$ cat src/rtl/dataram_wr_arbiter.sv
// Write-slot admission for the data-RAM occupancy shift register: grants W/E/S/N/LF
// write requests that collide neither with booked slots nor with each other.

module dataram_wr_arbiter_starve #(
  parameter int STARVE_MAX = 7
) (
  input  logic clk,
  input  logic rst_n,
  input  logic i_vld,
  input  logic i_gnt,
  output logic o_starved
);
  logic [2:0] r_cnt;

  always_ff @(posedge clk or negedge rst_n) begin
    if (!rst_n)                         r_cnt <= '0;
    else if (!i_vld || i_gnt)           r_cnt <= '0;
    else if (r_cnt != 3'(STARVE_MAX))   r_cnt <= r_cnt + 3'd1;
  end

  assign o_starved = (r_cnt == 3'(STARVE_MAX));
endmodule

module dataram_wr_arbiter #(
  parameter int RAM_SHIFT_REG_WIDTH = 20,
  parameter int DLY_W      = 2,
  parameter int DLY_E      = 2,
  parameter int DLY_S      = 4,
  parameter int DLY_N      = 4,
  parameter int DLY_LF     = 1,
  parameter int STARVE_MAX = 7
) (
  input  logic       clk,
  input  logic       rst_n,
  input  logic       i_w_req_vld,
  input  logic       i_e_req_vld,
  input  logic       i_s_req_vld,
  input  logic       i_n_req_vld,
  input  logic       i_lf_req_vld,
  input  logic [2:0] i_w_req_ram_sel,
  input  logic [2:0] i_e_req_ram_sel,
  input  logic [2:0] i_s_req_ram_sel,
  input  logic [2:0] i_n_req_ram_sel,
  input  logic [2:0] i_lf_req_ram_sel,
  output logic       o_w_req_rdy,
  output logic       o_e_req_rdy,
  output logic       o_s_req_rdy,
  output logic       o_n_req_rdy,
  output logic       o_lf_req_rdy,
  input  logic [7:0][RAM_SHIFT_REG_WIDTH-1:0] i_ram_shift_reg,
  output logic       o_w_dataram_wr_vld,
  output logic       o_e_dataram_wr_vld,
  output logic       o_s_dataram_wr_vld,
  output logic       o_n_dataram_wr_vld,
  output logic       o_linefill_req_vld,
  output logic [2:0] o_w_wr_ram_sel,
  output logic [2:0] o_e_wr_ram_sel,
  output logic [2:0] o_s_wr_ram_sel,
  output logic [2:0] o_n_wr_ram_sel,
  output logic [2:0] o_lf_wr_ram_sel
);
  localparam int NUM_CH  = 5;   // 0..3 = W,E,S,N ; 4 = LF
  localparam int SW      = $clog2(RAM_SHIFT_REG_WIDTH);
  localparam int MAX_DLY = (DLY_W > DLY_E ? DLY_W : DLY_E) > (DLY_S > DLY_N ? DLY_S : DLY_N)
                         ? ((DLY_W > DLY_E ? DLY_W : DLY_E) > DLY_LF ? (DLY_W > DLY_E ? DLY_W : DLY_E) : DLY_LF)
                         : ((DLY_S > DLY_N ? DLY_S : DLY_N) > DLY_LF ? (DLY_S > DLY_N ? DLY_S : DLY_N) : DLY_LF);

  // Worst-case probe bit is max delay + block delay 8 + 1.
  if (MAX_DLY + 9 > RAM_SHIFT_REG_WIDTH - 1) begin : g_bad_param
    $error("dataram_wr_arbiter: occupancy vector too narrow for configured delays");
  end

  function automatic int f_dly(input int ch);
    case (ch)
      0:       return DLY_W;
      1:       return DLY_E;
      2:       return DLY_S;
      3:       return DLY_N;
      default: return DLY_LF;
    endcase
  endfunction

  function automatic logic f_clash(input logic [NUM_CH-1:0] gnt,
                                   input logic [NUM_CH-1:0][2:0] sel,
                                   input logic [NUM_CH-1:0][SW-1:0] slot,
                                   input logic [2:0] ch);
    logic hit;
    hit = 1'b0;
    for (int j = 0; j < NUM_CH; j++)
      if (gnt[j] && sel[j] == sel[ch] && slot[j] == slot[ch]) hit = 1'b1;
    return hit;
  endfunction

  logic [NUM_CH-1:0]          w_vld;
  logic [NUM_CH-1:0][2:0]     w_sel;
  logic [NUM_CH-1:0][SW-1:0]  w_slot;
  logic [NUM_CH-1:0]          w_occ;
  logic [NUM_CH-1:0]          w_gnt;
  logic [3:0]                 w_starved;
  logic [3:0][1:0]            w_rr_ch;
  logic [1:0]                 w_rr_nxt;
  logic [1:0]                 r_rr_ptr;

  assign w_vld = {i_lf_req_vld, i_n_req_vld, i_s_req_vld, i_e_req_vld, i_w_req_vld};
  assign w_sel = {i_lf_req_ram_sel, i_n_req_ram_sel, i_s_req_ram_sel,
                  i_e_req_ram_sel, i_w_req_ram_sel};

  // Probe slot+1: that bit lands in [slot] on the edge our reservation is written.
  for (genvar c = 0; c < NUM_CH; c++) begin : g_slot
    assign w_slot[c] = SW'(f_dly(c) + 8 - int'(w_sel[c][2:1]));
    assign w_occ[c]  = i_ram_shift_reg[w_sel[c]][w_slot[c] + SW'(1)];
  end

  for (genvar k = 0; k < 4; k++) begin : g_rr
    assign w_rr_ch[k] = r_rr_ptr + 2'(k);
  end

  dataram_wr_arbiter_starve #(.STARVE_MAX(STARVE_MAX)) u_starve [3:0] (
    .clk       (clk),
    .rst_n     (rst_n),
    .i_vld     (w_vld[3:0]),
    .i_gnt     (w_gnt[3:0]),
    .o_starved (w_starved)
  );

  // Priority walk: LF, then starved lanes W..N, then the rest in round-robin order.
  always_comb begin
    w_gnt = '0;
    if (rst_n) begin
      w_gnt[4] = w_vld[4] & ~w_occ[4];
      for (int k = 0; k < 4; k++)
        if (w_starved[k] && w_vld[k] && !w_occ[k] && !f_clash(w_gnt, w_sel, w_slot, 3'(k)))
          w_gnt[k] = 1'b1;
      for (int k = 0; k < 4; k++)
        if (!w_starved[w_rr_ch[k]] && w_vld[{1'b0, w_rr_ch[k]}] && !w_occ[{1'b0, w_rr_ch[k]}]
            && !f_clash(w_gnt, w_sel, w_slot, {1'b0, w_rr_ch[k]}))
          w_gnt[{1'b0, w_rr_ch[k]}] = 1'b1;
    end
  end

  // Descending walk leaves the first granted lane in round-robin order.
  always_comb begin
    w_rr_nxt = r_rr_ptr;
    for (int k = 3; k >= 0; k--)
      if (w_gnt[{1'b0, w_rr_ch[k]}]) w_rr_nxt = w_rr_ch[k] + 2'd1;
  end

  always_ff @(posedge clk or negedge rst_n) begin
    if (!rst_n) r_rr_ptr <= 2'd0;
    else        r_rr_ptr <= w_rr_nxt;
  end

  assign o_w_req_rdy        = w_gnt[0];
  assign o_e_req_rdy        = w_gnt[1];
  assign o_s_req_rdy        = w_gnt[2];
  assign o_n_req_rdy        = w_gnt[3];
  assign o_lf_req_rdy       = w_gnt[4];
  assign o_w_dataram_wr_vld = w_gnt[0];
  assign o_e_dataram_wr_vld = w_gnt[1];
  assign o_s_dataram_wr_vld = w_gnt[2];
  assign o_n_dataram_wr_vld = w_gnt[3];
  assign o_linefill_req_vld = w_gnt[4];
  assign o_w_wr_ram_sel     = i_w_req_ram_sel;
  assign o_e_wr_ram_sel     = i_e_req_ram_sel;
  assign o_s_wr_ram_sel     = i_s_req_ram_sel;
  assign o_n_wr_ram_sel     = i_n_req_ram_sel;
  assign o_lf_wr_ram_sel    = i_lf_req_ram_sel;
endmodule

$ cat config.mk
export PLATFORM = asap7
export DESIGN_NAME = dataram_wr_arbiter
export DESIGN_NICKNAME = d
export VERILOG_FILES = /design/src/rtl/dataram_wr_arbiter.sv
export SDC_FILE = /design/constraint.sdc
export NUM_CORES = 1
export LEC_CHECK = 0
export ABC_AREA = 1
export BUFFER_PORTS_ARGS = -buffer_cell BUFx2_ASAP7_75t_R
export CAP_MARGIN = 40
export CORE_ASPECT_RATIO = 1.25
export CORE_UTILIZATION = 35
export CORNER = WC
export CTS_CLUSTER_SIZE = 30
export DETAILED_ROUTE_END_ITERATION = 12
export SYNTH_ARGS = -nofsm -noshare
export SYNTH_HDL_FRONTEND = slang
export SYNTH_SLANG_ARGS = --single-unit
$ cat constraint.sdc
# times in ps, capacitances in fF
create_clock -name clk -period 1112 [get_ports clk]
set_input_delay 166.8 -clock clk [delete_from_list [all_inputs] [get_ports clk]]
set_output_delay 166.8 -clock clk [all_outputs]
set_load 0.5 [all_outputs]
Yosys cells after proc, flatten, opt, wreduce, memory -nomap -nowiden:

Index checks and enable logic that the tools add are counted.

* add/subtract/negate cells: 20
* order comparisons: 22
* eq/ne operators: 68
* multiplexer cells: 142
* bitwise gates (word level): 6
* reductions and logical operators: 121

Operator list (count)
* 20-bit binary-select mux with 3-bit select: 5
* 5-bit equality test: 30
* 20-bit two-way mux: 5
* 3-bit equality test: 30
* 1-bit logical AND: 88
* 1-bit two-way mux: 71
* 5-bit two-way mux: 12
* 5-bit binary-select mux with 2-bit select: 4
* 3-bit two-way mux: 12
* 1-bit binary-select mux with 2-bit select: 16
* 5-bit by 6-bit less-than comparator with 1-bit output (second input constant): 5
* 5-bit by 1-bit adder with 5-bit output (second input constant): 5
* 1-bit binary-select mux with 5-bit select: 5
* 4-bit by 2-bit subtractor with 5-bit output (first input constant): 5
* 3-bit binary-select mux with 2-bit select: 4
* 1-bit logical NOT: 24
* 3-bit by 4-bit less-than comparator with 1-bit output (second input constant): 5
* 5-bit by 4-bit bitwise OR with 5-bit output: 4
* 2-bit by 4-bit less-than comparator with 1-bit output (second input constant): 4
* 3-bit by 1-bit adder with 3-bit output (second input constant): 4
* 3-bit equality test (second input constant): 4
* 2-bit by 3-bit less-than comparator with 1-bit output (second input constant): 4
* 3-bit != test (second input constant): 4
* 2-bit by 1-bit adder with 2-bit output (second input constant): 4
* 9 further kinds: 25

* flip-flop bits (word level): 14
* input bits: 182
* output and inout bits: 25
* logic and storage cells: 384

Depth between registers and ports, before layout:

Gate-level depths: netlist of run 1.

* word-level depth: 92
* mapped depth: 33
* depth with buffers taken out: 32

By module:

Synthesis of run 1 repeated with hierarchy kept, for this count alone.

* cell total of the unflattened synthesis: 807
* area, all modules: 85.658 sq um

Modules (own cells, without submodules)
* dataram_wr_arbiter: times used 1, cells each 735, area an instance 75.277 sq um, sequential area each 0.758 sq um
* dataram_wr_arbiter_starve: times used 4, cells each 18, area an instance 2.595 sq um, sequential area each 1.137 sq um

Worst setup path before layout of run 1:

Ideal clock, no wire load.

* kind: input port to flip-flop
* from: input i_e_req_ram_sel[1]
* to: register r_rr_ptr[0]
* setup time: 38.2 ps
* arrival time: 1065.5 ps
* data required time: 1073.8 ps
* slack: 8.3 ps
* stages on the path: 30
* path buffers: 1
* path through: BUFx3 XNOR2x2 NOR2x1 OAI21x1 NAND2x2 XOR2x2 NAND3x1 OAI21x1 NOR2x2 AOI21x1 OAI21x1 NOR2x2 NAND2x1 OAI21x1 NAND2x1 NAND2x1 NOR2x2 AOI21x1 NOR2x1 NOR2x2 INVx1 NOR2x2 AOI21x1 OAI21x1 INVx1 OAI21x1 NAND2x1 AOI21x1 OR3x1 OAI21x1

* word-level cells in the longest chain between the ends: 78
* elaborated cells on any way between the ends: 216
* classes of those cells: add/sub: 2; eq/ne: 48; mux: 87; bitwise: 4; reduce/logical: 75

RTL lines
* start: declaration: RTL line 41 `input logic [2:0] i_e_req_ram_sel,`
* parallel branches: the longest is 71 deep, another holds 4-bit by 2-bit subtractor with 5-bit output
* 5-bit two-way mux (*): RTL line 135 `if (!w_starved[w_rr_ch[k]] && w_vld[{1'b0, w_rr_ch[k]}] && !w_occ[{1'b0, w_rr_ch[k]}]`
* 5-bit two-way mux (*): RTL line 129 `if (rst_n) begin`
* 1-bit binary-select mux with 2-bit select: RTL line 145 `if (w_gnt[{1'b0, w_rr_ch[k]}]) w_rr_nxt = w_rr_ch[k] + 2'd1;`
* 1-bit two-way mux (implied by the code): RTL line 145
* 2-bit two-way mux (3 in a row): RTL line 145
* end signal: assignment: RTL line 150 `else r_rr_ptr <= w_rr_nxt;`
* end: declaration: RTL line 102 `logic [1:0] r_rr_ptr;`

Mark *: on every way between the ends. The select of a mux whose other input is x is not followed.
A chain may end at the register's enable or synchronous reset.

Worst setup path in the final report of run 1:

* from: register r_rr_ptr[0]
* to: output o_w_req_rdy

* word-level cells in the longest chain between the ends: 51
* elaborated cells on any way between the ends: 203
* classes of those cells: add/sub: 3; order compare: 8; eq/ne: 40; mux: 80; bitwise: 4; reduce/logical: 68

RTL lines
* 3-bit binary-select mux with 2-bit select: RTL line 90 `if (gnt[j] && sel[j] == sel[ch] && slot[j] == slot[ch]) hit = 1'b1;`
* 3-bit two-way mux (implied by the code): RTL line 90
* 3-bit equality test: RTL line 90
* 1-bit logical AND (2 in a row): RTL line 90
* 1-bit two-way mux (5 in a row): RTL line 90
* 1-bit two-way mux: RTL line 129
* 1-bit logical NOT: RTL line 136 `&& !f_clash(w_gnt, w_sel, w_slot, {1'b0, w_rr_ch[k]}))`
* 1-bit logical AND: RTL line 136
* [... 25 more ...]
* 5-bit two-way mux: RTL line 129
* 1-bit logical AND (2 in a row): RTL line 90
* 1-bit two-way mux (5 in a row): RTL line 90
* 1-bit two-way mux: RTL line 129
* 1-bit logical NOT: RTL line 136
* 1-bit logical AND: RTL line 136
* 5-bit two-way mux (*): RTL line 135
* 5-bit two-way mux (*): RTL line 129
* end: declaration: RTL line 45 `output logic o_w_req_rdy,`

Mark *: on every way between the ends. The rest lies on a longest branch, timed or not. The select of a mux whose other input is x is not followed.

==> flow_summary.toml, run 1 <==
[sta]
setup_viol = 8
final.min_clock_period_ps = 1134
fin_ws_ps = -22.0
relSlewSlack_pct = 38.7
worst_hold_slack_ps = 102
tightest_slew_ps = 196
finalHoldViolations = 0
clock_skew_ps = 3.00
rsz0062_at_grt = "true"
slew_violations = 0
min_period_over_period_pct = 102
fmax_mhz = 882

[placement]
gp_congestion = 0.608
place_ws_ps = -50.8
port_buffers = 70
placed_cell_area_sq_um = 86.4
dpl.hpwl_um = 1540

[route]
vias = 6201
routed_wl_um = 1820
vias_per_cell = 6.28
drtIter0Drc = 82
wl_per_cell_um = 1.84
drtPass1Iterations = 3
antenna_left = 0
drc = 0

[setup_path]
cp.arrival_ps = 967
r2r_cells = 33
r2r_end = "r_rr_ptr[0]$_DFFE_PN0P_"
cp-startpoint = "r_rr_ptr[0]$_DFFE_PN0P_"
r2r_start = "r_rr_ptr[0]$_DFFE_PN0P_"
worst_path_most_repeated_cell = "AOI21x1"
slowest_delay_ps = 89
crit_required_ps = 945
reg2reg_slack_ps = 1
cp_num_buf_inv = 5
end_kind = "primary output"
crit_type = "register to primary output"
startpoint_type = "register"
slowest_stage = "DFFASRHQNx1"
critical_path.top_delay_family = "simple AND/OR/NAND/NOR gates"
cp_num_cells = 26
crit_fanout = 8

[synthesis]
syn_area_per_cell_sq_um = 0.108
seq_area_frac_synth_pct = 7.45
ys_ff_latch = 14
syn_inst = 661
async_flop_share_pct = 100
synth_ff_type = "DFFASRHQNx1"
ys_types = 40
yosysWarnings = 1
syn_area_sq_um = 71.2

[floorplanning]
core_area_sq_um = 199
ioPinCount = 207
start_util_pct = 35.8
fp.dieW_um = 14.8
rows = 58
die_y_um = 18.0
die_area_sq_um = 265

[layout]
n_fill_cell = 1131
final_area_sq_um = 91.4
antenna-diode-count = 0
nets = 1055
final_layout_size_suffix_gt1_share_pct = 46.1
area_growth_syn_to_layout_pct = 28.3

[pwr]
vdd_drop_max_v = 0.00147
p_leak_nw = 996
powerDensity_nw_per_um2 = 4760

[global_routing]
grt.overflow.total = 0
grt_usage_pct = 8.45
grt_start_max_net_pins = 17
grt_pass1_vias = 5798
grt_pass1_wl_um = 2840

[job]
cap_violations = 0

[clocking]
clock-root-buffer = "BUFx4"
clock-sinks = 14
insertion_delay_ps = 72
numCtsBuffers = 3
htreeDepth = 1
clock_path_buffers = 2
clk_pin_slew_ps = 28
cts_tree = "built"

[outcome]
violations = "setup timing"
outcome = "finished with violations"

[worst_hold_path]
hold_path.class = "input pin to async pin"
-- report_power, final --
group | leakage [nW] | internal (mW) | switching [mW]
clock network | 8.25 | 0.00615 | 0.00407
registers | 29.2 | 0.0158 | 0.00313
logic | 958 | 0.196 | 0.209
-- cells by family after synthesis --
kind of cell	after synthesis	synth area share [%]
other cells	1	0.0614
xor+xnor	53	12.0
compound gates	201	31.0
flops	14	7.45
buf+inv	129	12.9
simple gates	263	36.7
-- cell usage after synthesis (all sizes together), types with 3 or more instances --
library cell  number  share of area (%)
NAND2             84                 11
AOI211             3               0.74
OR4                5               0.72
AOI21             56                9.2
NOR2              88                 12
XOR2              46                 10
AND2              28                3.4
AO21              47                5.8
OR3               10                1.2
OR2                3               0.37
INV               77                5.1
NAND3             20                4.5
AO22               3               0.55
BUF               52                7.7
OA21              27                3.9
AND3              12                1.5
NOR3               8                1.8
OAI21             57                9.3
XNOR2              7                1.6
DFFASRHQN         14                7.4
-- repair_timing --
item / in CTS / in global routing
gates cloned: 2 / 0
hold buffers: 0 / 0
setup endpoints to repair: 10 / 10
setup buffers: 22 / 10
pin swaps: 13 / 22
gates resized for setup: 35 / 15
-- how the worst max path moves through the flow --
stage	end	slack, ps
6_report	o_w_req_rdy	-22
4_1_cts	o_n_req_rdy	-21
3_5_place_dp	r_rr_ptr[0]$_DFFE_PN0P_	-51
2_1_floorplan	r_rr_ptr[0]$_DFFE_PN0P_	8
5_1_grt	o_w_dataram_wr_vld	-67
3_3_place_gp	r_rr_ptr[0]$_DFFE_PN0P_	-48
-- per-stage QoR --
| stage | total power, mW | TNS, ps | util (%) | std cells |
|---|---|---|---|---|
| finish | 0.435 | -134 | 46.0 | 988 |
| global route | 0.455 | -581 | 46.0 | 988 |
| CTS | 0.424 | -127 | 45.3 | 978 |
| detailed placement | 0.387 | -298 | 43.5 | 951 |
| global placement | 0.386 | -267 | 43.5 | 951 |
| floorplan | 0.323 | 0 | - | 674 |
-- final cells by class --
type                    count  area (sq um)  share of cell area, %
inverters                  77          3.76                   4.12
flip-flops and latches     14          5.31                   5.81
repair buffers            245          20.4                   22.3
clock buffers               4         0.481                  0.526
repair inverters            1        0.0875                 0.0957
multi-input cells         517          57.4                   62.8
well taps                 116          3.38                   3.70
tie cells                  14         0.612                  0.670
-- cells in the final DEF (no fill, tap or decap), drive strengths merged, types with 10 or more instances in the layout --
master / instances
OAI21: 57
TIEHI: 14
INV: 78
NOR2: 88
DFFASRHQN: 14
NAND2: 84
AOI21: 56
BUF: 249
OR3: 10
AO21: 47
AND3: 12
XOR2: 46
NAND3: 20
OA21: 27
AND2: 28
-- registers in the layout, summed over array words and instances (netlist names) --
| signal | count |
|---|---|
| r_rr_ptr | 2 |
| u_starve.r_cnt | 12 |
-- routing by layer --
| layer | wire length (um) | GRT usage (%) | part of all wire, % |
|---|---|---|---|
| M6 | 0 | 0 | 0 |
| M7 | 0 | 0 | 0 |
| M2 | 672 | 18.8 | 37 |
| M4 | 131 | 1.14 | 7.2 |
| M3 | 975 | 19.0 | 54 |
| M5 | 35 | 1.44 | 1.9 |
No activity file was read; power rests on OpenSTA's default activity.
==> run 2: changes to the inputs <==
- CTS_BUF_LIST: not set -> BUFx2_ASAP7_75t_R
- TNS_END_PERCENT: not set -> 50
==> flow_summary.toml, run 2 (synthesis results as in run 1) <==
[outcome]
outcome = "finished with violations"
violations = "setup timing"

[clocking]
htreeDepth = 1
insertion_delay_ps = 65
clock-sinks = 14
clk_pin_slew_ps = 41
clock_path_buffers = 2
clock-root-buffer = "BUFx2"
cts_tree = "built"
numCtsBuffers = 3

[pwr]
vdd_drop_max_v = 0.00144
totalPowerFinal_mw = 0.428
powerDensity_nw_per_um2 = 4710
p_leak_nw = 986

[route]
wl_m4_um = 130
wl_per_cell_um = 1.84
m3_length_um = 977
wl_m2_um = 673
drtIter0Drc = 95
vias_per_cell = 6.26
vias = 6164
routed_wl_um = 1820
antenna_left = 0
drtPass1Iterations = 4
drc = 0

[sta]
final.min_clock_period_ps = 1128
clock_skew_ps = 5.24
tns_ps = -94.9
tightest_slew_ps = 196
fmax_mhz = 887
fin_ws_ps = -16.0
rsz0062_at_grt = "true"
finalHoldViolations = 0
relSlewSlack_pct = 38.7
slew_violations = 0
setup_viol = 8
min_period_over_period_pct = 101

[layout]
largest_register_ffs = 12
reg_top3 = "u_starve.r_cnt: 12 flops, r_rr_ptr: 2 flops"
final_cell_mix = "186 x BUFx2, 78 x NOR2x1, 73 x NAND2x1"
final_layout_size_suffix_gt1_share_pct = 45.6
nets = 1051
largest_register = "u_starve.r_cnt"
final_common_cell = "BUFx2"
area_growth_syn_to_layout_pct = 27.5
antenna-diode-count = 0

[floorplanning]
fp.dieW_um = 14.8
rows = 58
start_util_pct = 35.8
die_area_sq_um = 265
ioPinCount = 207
core_area_sq_um = 199
die_y_um = 18.0

[global_routing]
grt_usage_pct = 8.43
grt_start_max_net_pins = 17
grt_pass1_wl_um = 2840
grt_pass1_vias = 5789
grt.overflow.total = 0

[setup_path]
slowest_delay_ps = 99
cp.arrival_ps = 961
crit_required_ps = 945
slowest_stage = "DFFASRHQNx1"
crit_type = "register to primary output"
startpoint_type = "register"
r2r_cells = 34
worst_path_most_repeated_cell = "AOI21x1"
crit_fanout = 5
end_kind = "primary output"

[placement]
dpl.hpwl_um = 1540
gp_congestion = 0.608
port_buffers = 70
place_ws_ps = -50.8

[worst_hold_path]
min_path_cells = 2
hold_path.class = "register to register"

[job]
cap_violations = 0
[run 2: per-layer routing]
layer	vias to the layer above	share of wire [%]	track usage [%]
M7	-	0	0
M6	0	0	0
M5	0	1.8	1.35
M4	30	7.2	1.14
M3	247	54	19.0
M2	3346	37	18.8
M1	2541	-	-
[run 2: final timing paths]
check	startpoint	to	slack, ps
max in group asynchronous	rst_n	r_rr_ptr[1]$_DFFE_PN0P_	976
worst max register to register	r_rr_ptr[0]$_DFFE_PN0P_	r_rr_ptr[0]$_DFFE_PN0P_	1
min in group asynchronous	rst_n	u_starve[0].r_cnt[0]$_DFFE_PN0P_	105
worst max-delay path	r_rr_ptr[0]$_DFFE_PN0P_	o_w_req_rdy	-16
worst min register to register	u_starve[3].r_cnt[2]$_DFFE_PN0P_	u_starve[3].r_cnt[2]$_DFFE_PN0P_	105
worst min-delay path	u_starve[3].r_cnt[2]$_DFFE_PN0P_	u_starve[3].r_cnt[2]$_DFFE_PN0P_	105
[run 2: worst max-delay path: cells and delay by family, from the launching register on]
kind	cells	cell delay (ps)
simple gates	12	335
flops	1	99
compound gates	9	239
buf+inv	6	213
[run 2: per-stage QoR]
step / utilization [%] / instances / area, sq um / hold WS, ps
2_1_floorplan: - / 674 / 71.8 / 103
3_3_place_gp: 43.5 / 951 / 86.4 / 106
3_5_place_dp: 43.5 / 951 / 86.4 / 107
4_1_cts: 45.2 / 978 / 89.8 / 105
5_1_grt: 45.7 / 984 / 90.8 / 103
6_report: 45.7 / 984 / 90.8 / 105
[run 2: report_power, final]
part | leakage (nW) | internal, mW | switching (mW)
Sequential | 29.2 | 0.0158 | 0.00315
Combinational | 953 | 0.194 | 0.208
Clock | 3.54 | 0.00235 | 0.00404
Total | 986 | 0.212 | 0.215
[run 2: area by class of cell]
cell class                      count  area, sq um
Clock inverter                      1       0.0583
Clock buffer                        3        0.219
Tap cell                          116         3.38
Inverter                           77         3.75
Multi-Input combinational cell    517         57.2
Timing Repair Buffer              241         20.2
Tie cell                           14        0.612
Timing Repair inverter              1       0.0875
Sequential cell                    14         5.31
Fill cell                        1132          108
[run 2: repair_timing]
action,in CTS,in global routing
gates resized for setup,35,12
setup buffers,22,6
setup endpoints to repair,10,10
gates cloned,2,0
pin swaps,13,13
hold buffers,0,0
==> run 3: changes to the inputs <==
- ABC_AREA: 1 -> not set
==> flow_summary.toml, run 3 <==
[synthesis]
syn_area_per_cell_sq_um = 0.112
synth.most_common_cell = "NAND2x1"
synthTopCellsByCount = "57 x NAND2x1, 50 x XNOR2x2, 43 x INVx1"
ys_ff_latch = 14
synth_top_area_cell = "XNOR2x2"
syn_inst = 610
synth_area_leaders = "XNOR2x2 12%, DFFASRHQNx1 7.8%, NAND2x1 7.3%"
ys_types = 43
synth_ff_type = "DFFASRHQNx1"
synth_top_area_share_pct = 11.8
async_flop_share_pct = 100
seq_area_frac_synth_pct = 7.79
syn_area_sq_um = 68.1
yosysWarnings = 1

[layout]
n_fill_cell = 987
largest_register_ffs = 12
final_layout_size_suffix_gt1_share_pct = 47.9
final_area_sq_um = 72.8
final_common_cell = "BUFx2"
stdcell_count = 763
final_cell_mix = "94 x BUFx2, 57 x NAND2x1, 50 x XNOR2x2"
largest_register = "u_starve.r_cnt"
nets = 833
reg_top3 = "u_starve.r_cnt: 12 flops, r_rr_ptr: 2 flops"
antenna-diode-count = 0
area_growth_syn_to_layout_pct = 6.92

[job]
cap_violations = 0

[setup_path]
crit_fanout = 19
crit_type = "register to primary output"
worstPathCellList = "BUFx3 > AND2x2 > AOI22x1 > AND2x2 > XNOR2x2 > OR5x1 > AND5x2 > AND3x1 > OA21x2 > OR5x1 > OA31x2 > NOR2x1 > BUFx2"
startpoint_type = "register"
cp_num_buf_inv = 2
slowest_stage = "DFFASRHQNx1"
critical_path.top_delay_family = "simple AND/OR/NAND/NOR gates"
reg2reg_slack_ps = 255
crit_required_ps = 945
end_kind = "primary output"
cp.arrival_ps = 906
slowest_delay_ps = 120

[sta]
clock_skew_ps = 5.08
relSlewSlack_pct = 51.0
tns_ps = 0
tightest_slew_ps = 157
setup_viol = 0
min_period_over_period_pct = 96.5
fmax_mhz = 932
rsz0062_at_grt = "false"
final.min_clock_period_ps = 1073
finalHoldViolations = 0
slew_violations = 0

[floorplanning]
fp.dieW_um = 14.5
ioPinCount = 207
core_area_sq_um = 191
die_y_um = 17.6
rows = 57
die_area_sq_um = 255
start_util_pct = 35.6

[clocking]
clk_pin_slew_ps = 37
numCtsBuffers = 3
clock-sinks = 14
cts_tree = "built"
clock_path_buffers = 2
insertion_delay_ps = 62
clock-root-buffer = "BUFx2"
htreeDepth = 1

[placement]
dp_cells = 759
gp_congestion = 0.602
port_buffers = 70
placed_cell_area_sq_um = 72.4
dpl.hpwl_um = 1480

[route]
vias_per_cell = 7.60
wl_per_cell_um = 2.40
vias = 5799
routed_wl_um = 1830
drtPass1Iterations = 4
drtIter0Drc = 162
drc = 0
antenna_left = 0

[global_routing]
grt_pass1_vias = 5511
grt_start_max_net_pins = 26
grt_pass1_wl_um = 2820
grt.overflow.total = 0
grt_usage_pct = 8.68

[pwr]
p_leak_nw = 741
vdd_drop_max_v = 0.000894
powerDensity_nw_per_um2 = 3710

[worst_hold_path]
hold_path.class = "input pin to async pin"

[outcome]
outcome = "finished, final reports clean"
run 3: worst reg2reg max path, stage by stage, from the launching register on:
cell         delay [ps]
DFFASRHQNx1         120
BUFx3                70
OA211x2             106
OA211x2              59
OA211x2              58
OR4x1                68
NAND3x1              30
AND5x2               67
AND3x1               51
OA21x2               39
OR5x1                50
OA31x2               66
AND4x1               49
run 3: metrics by stage:
stage                     hold slack [ps]  util, %  power, mW  setup WS (ps)
after floorplan                       115        -      0.240            159
after CTS                             118     38.0      0.267           23.0
final                                 120     38.1      0.270           39.1
after global placement                120     37.9      0.258           49.9
after detailed placement              124     37.9      0.261           46.3
after global routing                  119     38.1      0.281           12.6
run 3: worst paths after layout:
check                                                      start                               end  depth (start not counted)
worst max-delay path                     r_rr_ptr[0]$_DFFE_PN0P_                o_w_dataram_wr_vld                         13
worst min-delay path                                       rst_n  u_starve[3].r_cnt[0]$_DFFE_PN0P_                          1
worst max register to register           r_rr_ptr[0]$_DFFE_PN0P_  u_starve[3].r_cnt[1]$_DFFE_PN0P_                         12
worst min register to register  u_starve[2].r_cnt[2]$_DFFE_PN0P_  u_starve[2].r_cnt[2]$_DFFE_PN0P_                          2
max in group asynchronous                                  rst_n  u_starve[1].r_cnt[1]$_DFFE_PN0P_                          1
min in group clk                u_starve[2].r_cnt[2]$_DFFE_PN0P_  u_starve[2].r_cnt[2]$_DFFE_PN0P_                          2
run 3: report_power, final:
| part | total, mW | internal, mW | switching [mW] |
|---|---|---|---|
| combinational | 0.243 | 0.122 | 0.120 |
| clock | 0.00562 | 0.00217 | 0.00345 |
| sequential | 0.0212 | 0.0158 | 0.00530 |
| total | 0.270 | 0.140 | 0.129 |
run 3: logic make-up (layout without fill, tap and decap cells):
| kind of cell | Yosys count | after routing | synth area share [%] |
|---|---|---|---|
| xor+xnor | 72 | 72 | 17.0 |
| flops | 14 | 14 | 7.79 |
| compound gates | 187 | 187 | 32.2 |
| simple gates | 217 | 217 | 30.3 |
| buf+inv | 119 | 145 | 12.7 |
| other cells | 1 | 14 | 0.0642 |
run 3: metal layers:
metal | up-vias | wire length [um] | global-route usage, %
M2 | 3165 | 620 | 17.4
M3 | 362 | 1000 | 20.6
M7 | - | 0 | 0
M1 | 2204 | - | -
M4 | 68 | 144 | 1.35
M6 | 0 | 0 | 0
M5 | 0 | 65 | 2.15
run 3: repair_timing:
item | in CTS | in global routing
hold buffers | 0 | 0
setup buffers | 0 | 1
gates resized for setup | 0 | 1
setup endpoints to repair | 0 | 6
run 3: cell type report:
type                            instances  area [sq um]  area share (%)
Clock buffer                            3         0.219           0.300
Multi-Input combinational cell        476          54.1            74.3
Tap cell                              114          3.32            4.57
Sequential cell                        14          5.31            7.29
Tie cell                               14         0.612           0.841
Timing Repair Buffer                   95          7.10            9.75
Inverter                               47          2.11            2.90
